--- src/rtl/fifo_pkg.sv ---
// Shared constants, types and pointer helpers for the 8-entry FIFO controller.
package fifo_pkg;

    localparam int FIFO_DEPTH   = 8;
    localparam int ADDR_W       = 3;
    localparam int PTR_W        = ADDR_W + 1;
    localparam int CNT_W        = ADDR_W + 1;
    localparam int AF_LEVEL_DEF = 6;
    localparam int AE_LEVEL_DEF = 2;

    typedef logic [PTR_W-1:0]  ptr_t;
    typedef logic [ADDR_W-1:0] addr_t;
    typedef logic [CNT_W-1:0]  cnt_t;

    // Occupancy from the two wrap-aware pointers; modulo-16 subtraction
    // gives 0..8 for every legal pointer pair.
    function automatic cnt_t ptr_count(input ptr_t wr_ptr, input ptr_t rd_ptr);
        ptr_t diff;
        diff = wr_ptr - rd_ptr;
        return cnt_t'(diff);
    endfunction

    // Same address with opposite wrap bit means the writer is a full lap ahead.
    function automatic logic ptr_full(input ptr_t wr_ptr, input ptr_t rd_ptr);
        return (wr_ptr[ADDR_W-1:0] == rd_ptr[ADDR_W-1:0]) &&
               (wr_ptr[PTR_W-1] != rd_ptr[PTR_W-1]);
    endfunction

    function automatic logic ptr_empty(input ptr_t wr_ptr, input ptr_t rd_ptr);
        return wr_ptr == rd_ptr;
    endfunction

endpackage

--- src/rtl/fifo_ptr_inc.sv ---
// Wrap-aware 4-bit FIFO pointer: low bits address the storage, the top bit
// toggles each time the address rolls over from 7 back to 0.
module fifo_ptr_inc
    import fifo_pkg::*;
(
    input  logic clk,
    input  logic rst_n,
    input  logic inc,
    output ptr_t ptr
);

    // Advance by one (natural modulo-16 roll-over) on each accepted access.
    always_ff @(posedge clk or negedge rst_n) begin
        if (!rst_n) begin
            ptr <= '0;
        end else if (inc) begin
            ptr <= ptr + ptr_t'(1);
        end
    end

endmodule

--- src/rtl/fifo_ptr_ctrl.sv ---
// Pointer and flag controller for the 8-entry FIFO. Drives the 3-to-8 write
// decoder (wr_addr/wr_en), the output-mux read address, occupancy flags and
// the sticky overflow/underflow error flags.
module fifo_ptr_ctrl #(
    // Must stay 3: the downstream decoder is hard-wired 3-to-8.
    parameter int ADDR_W   = 3,
    parameter int AF_LEVEL = 6,
    parameter int AE_LEVEL = 2
) (
    input  logic              clk,
    input  logic              rst_n,
    input  logic              wr_req,
    input  logic              rd_req,
    input  logic              clr_err,
    output logic [ADDR_W-1:0] wr_addr,
    output logic              wr_en,
    output logic [ADDR_W-1:0] rd_addr,
    output logic              full,
    output logic              empty,
    output logic              almost_full,
    output logic              almost_empty,
    output logic [3:0]        count,
    output logic              overflow,
    output logic              underflow
);

    import fifo_pkg::*;

    ptr_t wr_ptr;
    ptr_t rd_ptr;
    logic wr_acc;
    logic rd_acc;

    fifo_ptr_inc u_wr_ptr (
        .clk   (clk),
        .rst_n (rst_n),
        .inc   (wr_acc),
        .ptr   (wr_ptr)
    );

    fifo_ptr_inc u_rd_ptr (
        .clk   (clk),
        .rst_n (rst_n),
        .inc   (rd_acc),
        .ptr   (rd_ptr)
    );

    // Flags come straight from the registered pointers (pre-edge state).
    always_comb begin
        empty        = ptr_empty(wr_ptr, rd_ptr);
        full         = ptr_full(wr_ptr, rd_ptr);
        count        = ptr_count(wr_ptr, rd_ptr);
        almost_full  = (count >= cnt_t'(AF_LEVEL));
        almost_empty = (count <= cnt_t'(AE_LEVEL));
        wr_addr      = wr_ptr[ADDR_W-1:0];
        rd_addr      = rd_ptr[ADDR_W-1:0];
    end

    // Acceptance is decided on the same cycle as the request. The decoder
    // enable is also held off while reset is asserted so no storage register
    // captures a write during reset, whatever the producer is doing.
    always_comb begin
        wr_acc = wr_req && !full && rst_n;
        rd_acc = rd_req && !empty && rst_n;
        wr_en  = wr_acc;
    end

    // Sticky error flags: a new error in the clear cycle takes priority.
    always_ff @(posedge clk or negedge rst_n) begin
        if (!rst_n) begin
            overflow  <= 1'b0;
            underflow <= 1'b0;
        end else begin
            if (wr_req && full) begin
                overflow <= 1'b1;
            end else if (clr_err) begin
                overflow <= 1'b0;
            end
            if (rd_req && empty) begin
                underflow <= 1'b1;
            end else if (clr_err) begin
                underflow <= 1'b0;
            end
        end
    end

endmodule

--- config.mk ---
export PLATFORM = asap7
export DESIGN_NAME = fifo_ptr_ctrl
export DESIGN_NICKNAME = d
export VERILOG_FILES = /design/src/rtl/fifo_pkg.sv /design/src/rtl/fifo_ptr_inc.sv /design/src/rtl/fifo_ptr_ctrl.sv
export SDC_FILE = /design/constraint.sdc
export NUM_CORES = 1
export LEC_CHECK = 0
export ABC_AREA = 1
export BUFFER_PORTS_ARGS = -buffer_cell BUFx2_ASAP7_75t_R
export CAP_MARGIN = 0
export CORE_UTILIZATION = 49
export CORNER = TC
export CTS_CLUSTER_DIAMETER = 50
export DETAILED_ROUTE_END_ITERATION = 16
export PLACE_DENSITY = 0.83
export SYNTH_ARGS = -nofsm -noshare
export SYNTH_HDL_FRONTEND = slang
export SYNTH_SLANG_ARGS = --single-unit
export TNS_END_PERCENT = 1
--- constraint.sdc ---
# times in ps, capacitances in fF
create_clock -name clk -period 235 [get_ports clk]
set_input_delay 11.75 -clock clk [delete_from_list [all_inputs] [get_ports clk]]
set_output_delay 11.75 -clock clk [all_outputs]
set_load 2 [all_outputs]
**Word level (Yosys, flattened, before mapping)**

Index checks and enable logic that the tools add are counted.

- Add/sub/neg operators: 3
- $mul: 0
- Divide/modulo/power cells: 0
- Magnitude comparators: 2
- Eq/ne operators: 3
- Shift operators: 0
- Multiplexer cells: 3
- Bitwise logic cells: 0
- Reductions and logical operators: 11

Operator list:

| operator | number |
|---|---|
| $add A4 B1 Y4 const B | 2 |
| $logic_and A1 B1 Y1 | 7 |
| $eq A4 B4 Y1 | 1 |
| $ge A4 B3 Y1 const B | 1 |
| $le A4 B2 Y1 const B | 1 |
| $reduce_bool A2 Y1 | 2 |
| $sub A4 B4 Y4 | 1 |
| $eq A3 B3 Y1 | 1 |
| $mux W1 | 3 |
| $logic_not A1 Y1 | 2 |
| $ne A1 B1 Y1 | 1 |

- Register bits after elaboration: 10
- Latch bits: 0
- Memory bits (writable): 0
- Bits in read-only memories: 0
- Input bits: 5
- Output and inout port bits: 17
- Word-level logic and storage cells: 26
- Memories kept: 0

**Logic depth before layout (Yosys ltp)**

Gate-level depths: netlist of run 1.

- Word-level depth: 5
- Depth in mapped cells: 8
- Gate-level depth less buffers: 7

**Modules after synthesis**

A second synthesis of run 1 with hierarchy kept.

- Cells, all modules: 111
- Area total of the unflattened synthesis: 13.472 µm²

Modules (own cells, without submodules):

| module | instances | cells an instance | area an instance (µm²) | seq. area each (µm²) |
|---|---|---|---|---|
| fifo_ptr_ctrl | 1 | 67 | 6.882 | 0.758 |
| fifo_ptr_inc | 2 | 22 | 3.295 | 1.516 |

**Worst setup path after synthesis of run 1**

OpenSTA, ideal clock, no wires.

- Path type: register to register
- Start: reg u_rd_ptr.ptr[1]
- End: reg u_wr_ptr.ptr[0]
- Library setup time: 28.2 ps
- Arrival time: 224.7 ps
- Required time: 206.8 ps
- Setup slack: -17.9 ps
- Stages on the path, launching flop included: 6
- Buffers on the path: 1
- Period minus slack after synthesis: 252.9 ps
- Cells stage by stage: DFFASRHQNx1 -> BUFx3 -> XOR2x2 -> NOR3x2 -> AOI21x1 -> XOR2x1

- Longest elaborated chain between the ends: 5

RTL lines:

| item | line | source |
|---|---|---|
| start, declared | fifo_ptr_inc.sv:9 | `output ptr_t ptr` |
| start signal, assigned | fifo_ptr_inc.sv:17 | `ptr <= ptr + ptr_t'(1);` |
| $eq A3 B3 Y1 | fifo_pkg.sv:25 | `return (wr_ptr[ADDR_W-1:0] == rd_ptr[ADDR_W-1:0]) &&` |
| $logic_and A1 B1 Y1 | fifo_pkg.sv:25 |  |
| $logic_not A1 Y1 | fifo_ptr_ctrl.sv:63 | `wr_acc = wr_req && !full && rst_n;` |
| $logic_and A1 B1 Y1 (2 in series) | fifo_ptr_ctrl.sv:63 |  |
| named net wr_en | fifo_ptr_ctrl.sv:16 | `output logic wr_en,` |
| end signal, assigned | fifo_ptr_inc.sv:17 |  |
| end, declared | fifo_ptr_inc.sv:9 |  |

The timed path passes the listed nets, and every way through them passes these cells.
A chain may end at the register's enable or synchronous reset.

**Final worst setup path of run 1**

- Start: reg u_wr_ptr.ptr[0]
- End: out almost_empty

- Longest elaborated chain between the ends: 2

RTL lines:

| item | line | source |
|---|---|---|
| $sub A4 B4 Y4 | fifo_pkg.sv:19 | `diff = wr_ptr - rd_ptr;` |
| $le A4 B2 Y1 | fifo_ptr_ctrl.sv:54 | `almost_empty = (count <= cnt_t'(AE_LEVEL));` |
| end, declared | fifo_ptr_ctrl.sv:21 | `output logic almost_empty,` |

Every way passes these cells.

==> results of run 1 <==
cell usage after synthesis:
| cell | count | area [µm²] |
|---|---|---|
| BUFx2 | 7 | 0.5103 |
| BUFx4f | 1 | 0.1166 |
| FAx1 | 1 | 0.2041 |
| AO21x1 | 3 | 0.2624 |
| XOR2x2 | 11 | 1.764 |
| NAND2x1 | 19 | 1.662 |
| NOR2x1 | 9 | 0.7873 |
| XNOR2x2 | 3 | 0.4811 |
| BUFx3 | 2 | 0.1750 |
| NOR3x1 | 2 | 0.3208 |
| INVx1 | 17 | 0.7436 |
| NOR3x2 | 1 | 0.2916 |
| AND2x2 | 2 | 0.1750 |
| DFFASRHQNx1 | 10 | 3.791 |
| OAI21x1 | 10 | 1.166 |
| BUFx6f | 1 | 0.1458 |
| TIEHIx1 | 1 | 0.04374 |
| INVx2 | 1 | 0.05832 |
| AOI21x1 | 4 | 0.4666 |
| XOR2x1 | 1 | 0.1750 |
path summary, 6_finish.rpt:
kind | startpoint | to | slack, ps
worst max register to register | u_rd_ptr.ptr[0] | u_wr_ptr.ptr[0] | -2
worst min register to register | underflow | underflow | 78
max in group asynchronous | rst_n | u_rd_ptr.ptr[0] | 202
worst max-delay path | u_wr_ptr.ptr[0] | almost_empty | -47
min in group asynchronous | rst_n | overflow | 14
worst min-delay path | wr_req | overflow | 7
repair_timing:
action                     CTS  global route
setup endpoints to repair   12            16
gates resized for setup      6             8
setup buffers                2             1
hold endpoints to repair    12             0
hold buffers                 6             0
pin swaps                    9             6
cells by family (layout without fill, tap and decap cells):
logic type,count (synthesis),count (layout)
adder cells (fa/ha/maj),1,1
flip-flops,10,10
AND/OR/NAND/NOR,33,33
buffers and inverters,29,69
AO/OA/AOI/OAI,17,17
other,1,10
XOR/XNOR,15,15
critical path, delay by kind of cell, from the launching register on:
family                     cells  cell delay [ps]
buffers and inverters          4               68
AOI/OAI and AO/OA              2               40
DFF                            1               67
adders and majority gates      1               38
and+or+nand+nor                1               15
cell type report:
cell class,instances,area [µm²],share of cell area
Tie cell,10,0.4374,0.02344
Sequential cell,10,3.791,0.2031
Clock buffer,4,0.3937,0.02109
Inverter,18,0.8311,0.04453
Multi-Input combinational cell,66,8.077,0.4328
Timing Repair Buffer,47,4.024,0.2156
Tap cell,38,1.108,0.05937
stage by stage:
step | instance area [µm²] | util | setup WS, ps | instances
after detailed placement | 17.03 | 0.6404 | -6.976 | 180
after floorplan | 13.73 | - | -13.63 | 115
after global routing | 18.66 | 0.7018 | -60.25 | 193
after CTS | 18.17 | 0.6831 | -47.73 | 192
after global placement | 17.03 | 0.6404 | -3.286 | 180
final | 18.66 | 0.7018 | -46.83 | 193
state kept, by name, summed over array words and instances (netlist names):
| signal | cells |
|---|---|
| overflow | 1 |
| u_rd_ptr.ptr | 4 |
| u_wr_ptr.ptr | 4 |
| underflow | 1 |
metal layers:
metal,wire length (µm),vias to the layer above,global-route usage,share of wire
M1,-,388,-,-
M2,83,511,0.1157,0.33
M3,138,54,0.1469,0.54
M4,20,12,0.02295,0.078
M5,11,0,0.03940,0.043
M6,0,0,0,0
M7,0,-,0,0
==> results_dict.tcl, run 1 <==
set metrics [dict create \
    detail_route.wl_per_cell_um 1.321 \
    yosysSeqAreaShare 0.2842 \
    cts_made_buffers 3 \
    root_buffer "BUFx2" \
    place_congestion 0.4915 \
    setup.worst_path.class "flop to output pin" \
    fp.dieW_um 7.217 \
    maxSlewViolCount 0 \
    ios 22 \
    cts_tree "built" \
    num_rows 19 \
    postRouteWirelength_um 255 \
    synthXorXnorAreaFrac 0.1814 \
    fmax_mhz 3548 \
    drv_cap 0 \
    drc 0 \
    synth_warnings 1 \
    ant_nets 0 \
    syn_avg_cell_area_um2 0.1259 \
    initial_utilization 0.5017 \
    worst_path_most_repeated_cell "INVx2" \
    worstMarginPinSlew_ps 59.26 \
    htreeDepth 1 \
    n_antenna_cell 0 \
    hold_viol 0 \
    post-route-period-util 1.199 \
    setup_slack_ps -46.83 \
    grt_pass1_vias 1001 \
    arrival_ps 270 \
    critical_path.cell_chain "INVx2 > NOR2x1 > INVx2 > FAx1 > INVx1 > AO21x1 > AOI21x1 > BUFx3" \
    synth_compound_area_frac 0.1421 \
    status "complete, but fails checks" \
    netlist_area_um2 13.34 \
    synth_comb_area_leader "simple AND/OR/NAND/NOR gates" \
    dpl.hpwl_um 201.4 \
    cpMaxStageDelayCell "DFFASRHQNx1" \
    vias 965 \
    cts.sink_count 10 \
    slew_headroom 0.8148 \
    setup-tns-final_ps -261.4 \
    grt_overflow_total 0 \
    rsz0062_at_grt "true" \
    grt_pass1_wl_um 419 \
    slowest_delay_ps 67 \
    layout_min_cycle_time_ps 281.8 \
    coreArea_um2 26.59 \
    clk_pin_slew_ps 21 \
    worstSetupEndpointType "output pin" \
    r2r_cells 5 \
    synth_cell_types 20 \
    worstHoldPathType "primary input to flop" \
    final_cell_mix "23 x BUFx2, 23 x BUFx3, 18 x NAND2x1" \
    drt-vias-per-instance 5.000 \
    track_usage 0.06650 \
    port_buffers 21 \
    synth_fa_ha_area_frac 0.01530 \
    clk_latency_ps 41 \
    firstDrtPassIters 2 \
    syn_to_final_growth_pct 39.89 \
    crit_path_start_kind "flop" \
    grt_max_degree 8 \
    synth_seq_cells 10 \
    required_ps 223 \
    synthCells 106 \
    skew_ps 2.774 \
    setup_viol 10 \
    clockBufferDepth 2 \
    final_nets 162 \
    yosys.area_share.simple 0.2426 \
    die_y_um 7.217 \
    drive_gt1_frac 0.4774 \
    path_max_fanout 3 \
    drt_iter0_drc 6 \
    hold-path-cell-count 3 \
    fill_cells 141 \
    fin_hold_ws_ps 7.048 \
    violations "setup timing" \
    die_area_um2 52.09 \
]
Power of run 1 is not shown: default switching activity piles up to over one toggle a cycle in this logic, so the estimate is an artifact.
==> run 2, diff against run 1 <==
- SKIP_CTS_REPAIR_TIMING: not set -> 1
==> run 2 against run 1 <==
The flow still finishes with violations (setup timing). Hold slack improved by 0.19 ps. Setup slack improved by 0.089 ps. Critical path depth unchanged. Sequential share of layout area about the same. Cell area about the same. Fmax about the same. Clock skew decreased by 0.41 ps. Critical path type unchanged. Critical endpoint unchanged.
==> results_dict.tcl, run 2 (synthesis gave the netlist of run 1 again) <==
set metrics [dict create \
    fp.dieW_um 7.217 \
    worstMarginPinSlew_ps 59.39 \
    drive_gt1_frac 0.4675 \
    setup_slack_ps -46.74 \
    dpl.hpwl_um 201.4 \
    clockBufferDepth 2 \
    setup.worst_path.class "flop to output pin" \
    cpMaxStageDelayCell "DFFASRHQNx1" \
    grt_overflow_total 0 \
    critical_path_buf_inv_count 4 \
    grt_max_degree 8 \
    hold_viol 0 \
    required_ps 223 \
    syn_to_final_growth_pct 39.78 \
    coreArea_um2 26.59 \
    post-route-period-util 1.199 \
    skew_ps 2.361 \
    top_regs "u_rd_ptr.ptr: 4 flops, u_wr_ptr.ptr: 4 flops" \
    vias 981 \
    setup-tns-final_ps -275.5 \
    slowest_delay_ps 66 \
    place_congestion 0.4915 \
    path_max_fanout 3 \
    root_buffer "BUFx2" \
    violations "setup timing" \
    worstHoldPathType "primary input to flop" \
    cts_tree "built" \
    place_area_um2 17.03 \
    fill_cells 146 \
    multi_input_area_um2 8.077 \
    top_usage_layer "M3" \
    postRouteWirelength_um 257 \
    ios 22 \
    num_rows 19 \
    slew_headroom 0.8144 \
    fmax_mhz 3549 \
    crit_path_start_kind "flop" \
    rsz0062_at_grt "true" \
    stdcell_count 192 \
    track_usage 0.06234 \
    grtUsagem2 0.1126 \
    drc 0 \
    place_inst 180 \
    use_m3 0.1313 \
    final_nets 161 \
    seq_area_um2 3.791 \
    status "complete, but fails checks" \
    maxSlewViolCount 0 \
    die_y_um 7.217 \
    initial_utilization 0.5017 \
    layout_min_cycle_time_ps 281.7 \
    n_antenna_cell 0 \
    ant_nets 0 \
    detail_route.wl_per_cell_um 1.339 \
    use_m4 0.02295 \
    arrival_ps 270 \
    final_area_um2 18.65 \
    grt_pass1_wl_um 392 \
    worst_path_most_repeated_cell "INVx2" \
    clk_latency_ps 41 \
    firstDrtPassIters 3 \
    port_buffers 21 \
    path_delay_family "buffers and inverters" \
    drv_cap 0 \
    drt_iter0_drc 8 \
    final_common_cell "BUFx2" \
    fin_util 0.7012 \
    critical_path.cell_chain "INVx2 > NOR2x1 > INVx2 > FAx1 > INVx1 > AO21x1 > AOI21x1 > BUFx3" \
    die_area_um2 52.09 \
    worstSetupEndpointType "output pin" \
    setup_viol 12 \
    drt-vias-per-instance 5.109 \
    grt_pass1_vias 951 \
    cts_made_buffers 3 \
    clk_pin_slew_ps 20 \
    final_cell_mix "23 x BUFx2, 21 x BUFx3, 18 x NAND2x1" \
    htreeDepth 1 \
    cts.sink_count 10 \
]
-- run 2: per-stage QoR --
step                      setup WS [ps]  hold slack (ps)
after CTS                        -51.59           -39.11
after global placement           -3.286            8.774
after global routing             -60.81            4.202
after detailed placement         -6.976            8.874
after floorplan                  -13.63           -9.413
final                            -46.74            7.235
-- run 2: per-layer routing --
| metal | vias up | wire, µm | part of all wire |
|---|---|---|---|
| M5 | 0 | 12 | 0.047 |
| M7 | - | 0 | 0 |
| M3 | 50 | 137 | 0.53 |
| M1 | 387 | - | - |
| M2 | 532 | 86 | 0.33 |
| M6 | 0 | 0 | 0 |
| M4 | 12 | 20 | 0.078 |
-- run 2: area by class of cell --
type                            count  share of cell area
Multi-Input combinational cell     66              0.4332
Sequential cell                    10              0.2033
Tie cell                           10             0.02346
Inverter                           18             0.04378
Tap cell                           38             0.05942
Clock buffer                        4             0.02111
Timing Repair Buffer               46              0.2158
-- run 2: worst min-delay path: stages --
cell and delay (ps):
BUFx2 15, BUFx2 18, AO21x1 19
-- run 2: final timing paths --
| check | from | slack (ps) | cells past startpoint | end |
|---|---|---|---|---|
| max | u_wr_ptr.ptr[0] | -47 | 8 | almost_empty |
| min | wr_req | 7 | 3 | overflow |
| max reg2reg | u_rd_ptr.ptr[0] | -4 | 5 | u_wr_ptr.ptr[0] |
| min reg2reg | underflow | 78 | 2 | underflow |
| max in group asynchronous | rst_n | 201 | 4 | u_wr_ptr.ptr[1] |
| min in group asynchronous | rst_n | 16 | 4 | overflow |
Power of run 2 is left out for the same reason.
==> run 3, diff against run 2 <==
- BUFFER_PORTS_ARGS: -buffer_cell BUFx2_ASAP7_75t_R -> not set
- CORE_UTILIZATION: 49 -> 64
- DONT_BUFFER_PORTS: not set -> 1
- PLACE_DENSITY: 0.83 -> 0.88
- clock period: 235 -> 360 ps (I/O delays scaled with it)
==> run 3 against run 2 <==
The flow now finishes without violations. Register-to-register slack better by 100 ps. Routed wire length fell by 13%. Cell area shrank 21%. Core utilization increased by 4.9 points. Largest cell class unchanged.
==> results_dict.tcl, run 3 (synthesis gave the netlist of run 1 again) <==
set metrics [dict create \
    drt_iter0_drc 15 \
    worstSetupEndpointType "output pin" \
    cts_tree "built" \
    die_y_um 6.565 \
    firstDrtPassIters 2 \
    die_area_um2 43.10 \
    drc 0 \
    root_buffer "BUFx2" \
    arrival_ps 322 \
    initial_utilization 0.6808 \
    syn_to_final_growth_pct 10.16 \
    fin_hold_ws_ps 4.702 \
    cts.sink_count 10 \
    drt-vias-per-instance 5.635 \
    fmax_mhz 2944 \
    hold_viol 0 \
    grt_overflow_total 0 \
    layout_min_cycle_time_ps 339.6 \
    rsz0062_at_grt "false" \
    path_max_fanout 5 \
    final_cell_mix "19 x NAND2x1, 17 x INVx1, 11 x XOR2x2, 11 x BUFx2" \
    track_usage 0.06961 \
    slew_headroom 0.7469 \
    skew_ps 2.626 \
    required_ps 342 \
    port_buffers 0 \
    num_rows 16 \
    clk_pin_slew_ps 21 \
    r2r-end "u_wr_ptr.ptr[2]" \
    ios 22 \
    dpl.hpwl_um 180.1 \
    coreArea_um2 19.60 \
    setup.worst_path.class "flop to output pin" \
    crit_path_start_kind "flop" \
    setup_viol 0 \
    r2r_start "u_rd_ptr.ptr[1]" \
    grt_max_degree 13 \
    setup-tns-final_ps 0 \
    maxSlewViolCount 0 \
    grt_pass1_wl_um 365 \
    place_congestion 0.4918 \
    final_nets 123 \
    grt_pass1_vias 843 \
    r2r_cells 5 \
    top_regs "u_rd_ptr.ptr: 4 flops, u_wr_ptr.ptr: 4 flops" \
    detail_route.wl_per_cell_um 1.507 \
    clk_latency_ps 40 \
    cts_made_buffers 3 \
    final_common_cell "NAND2x1" \
    status "complete, no violations" \
    drive_gt1_frac 0.2586 \
    worstMarginPinSlew_ps 80.98 \
    post-route-period-util 0.9435 \
    htreeDepth 1 \
    clockBufferDepth 2 \
    ant_nets 0 \
    drv_cap 0 \
    vias 834 \
    rrSetupSlack_ps 97 \
    worstHoldPathType "primary input to async pin" \
    fp.dieW_um 6.565 \
    n_antenna_cell 0 \
    postRouteWirelength_um 223 \
]
-- run 3: per-stage QoR --
stage               std cells  worst slack (ps)  utilization  area [µm²]
floorplan                 115             107.1            -       13.73
global placement          136             77.71       0.7001       13.72
detailed placement        136             67.05       0.7001       13.72
CTS                       140             19.82       0.7202       14.11
global route              148             4.965       0.7500       14.70
finish                    148             20.35       0.7500       14.70
-- run 3: worst max path at each step --
| stage | slack [ps] | startpoint | endpoint | cells after the start |
|---|---|---|---|---|
| 3_3_place_gp | 78 | u_wr_ptr.ptr[0] | almost_empty | 7 |
| 3_5_place_dp | 67 | u_wr_ptr.ptr[0] | almost_empty | 7 |
| 4_1_cts | 20 | u_wr_ptr.ptr[0] | almost_empty | 7 |
| 2_1_floorplan | 107 | u_rd_ptr.ptr[1] | u_wr_ptr.ptr[0] | 5 |
| 5_1_grt | 5 | u_wr_ptr.ptr[0] | almost_empty | 7 |
| 6_report | 20 | u_wr_ptr.ptr[0] | almost_empty | 7 |
-- run 3: layer usage --
layer,up-vias,wire (µm),track usage
M7,-,0,0
M6,0,0,0
M4,12,27,0.03663
M2,452,67,0.1193
M3,57,118,0.1546
M1,313,-,-
M5,0,9,0.02840
-- run 3: area by class of cell --
type                       count  area (µm²)
tap                           32      0.9331
sequential                    10       3.791
tie                           10      0.4374
fill                         111       4.899
timing repair buffer           8      0.5832
multi-input combinational     66       7.757
clock buffer                   4      0.3937
inverter                      18      0.8019
-- run 3: critical path, cell delays in order (launching register included) --
cell,delay (ps)
DFFASRHQNx1,85
INVx2,29
NOR2x1,21
INVx1,20
FAx1,46
INVx1,30
AO21x1,31
AOI21x1,19
Power of run 3 is left out for the same reason.
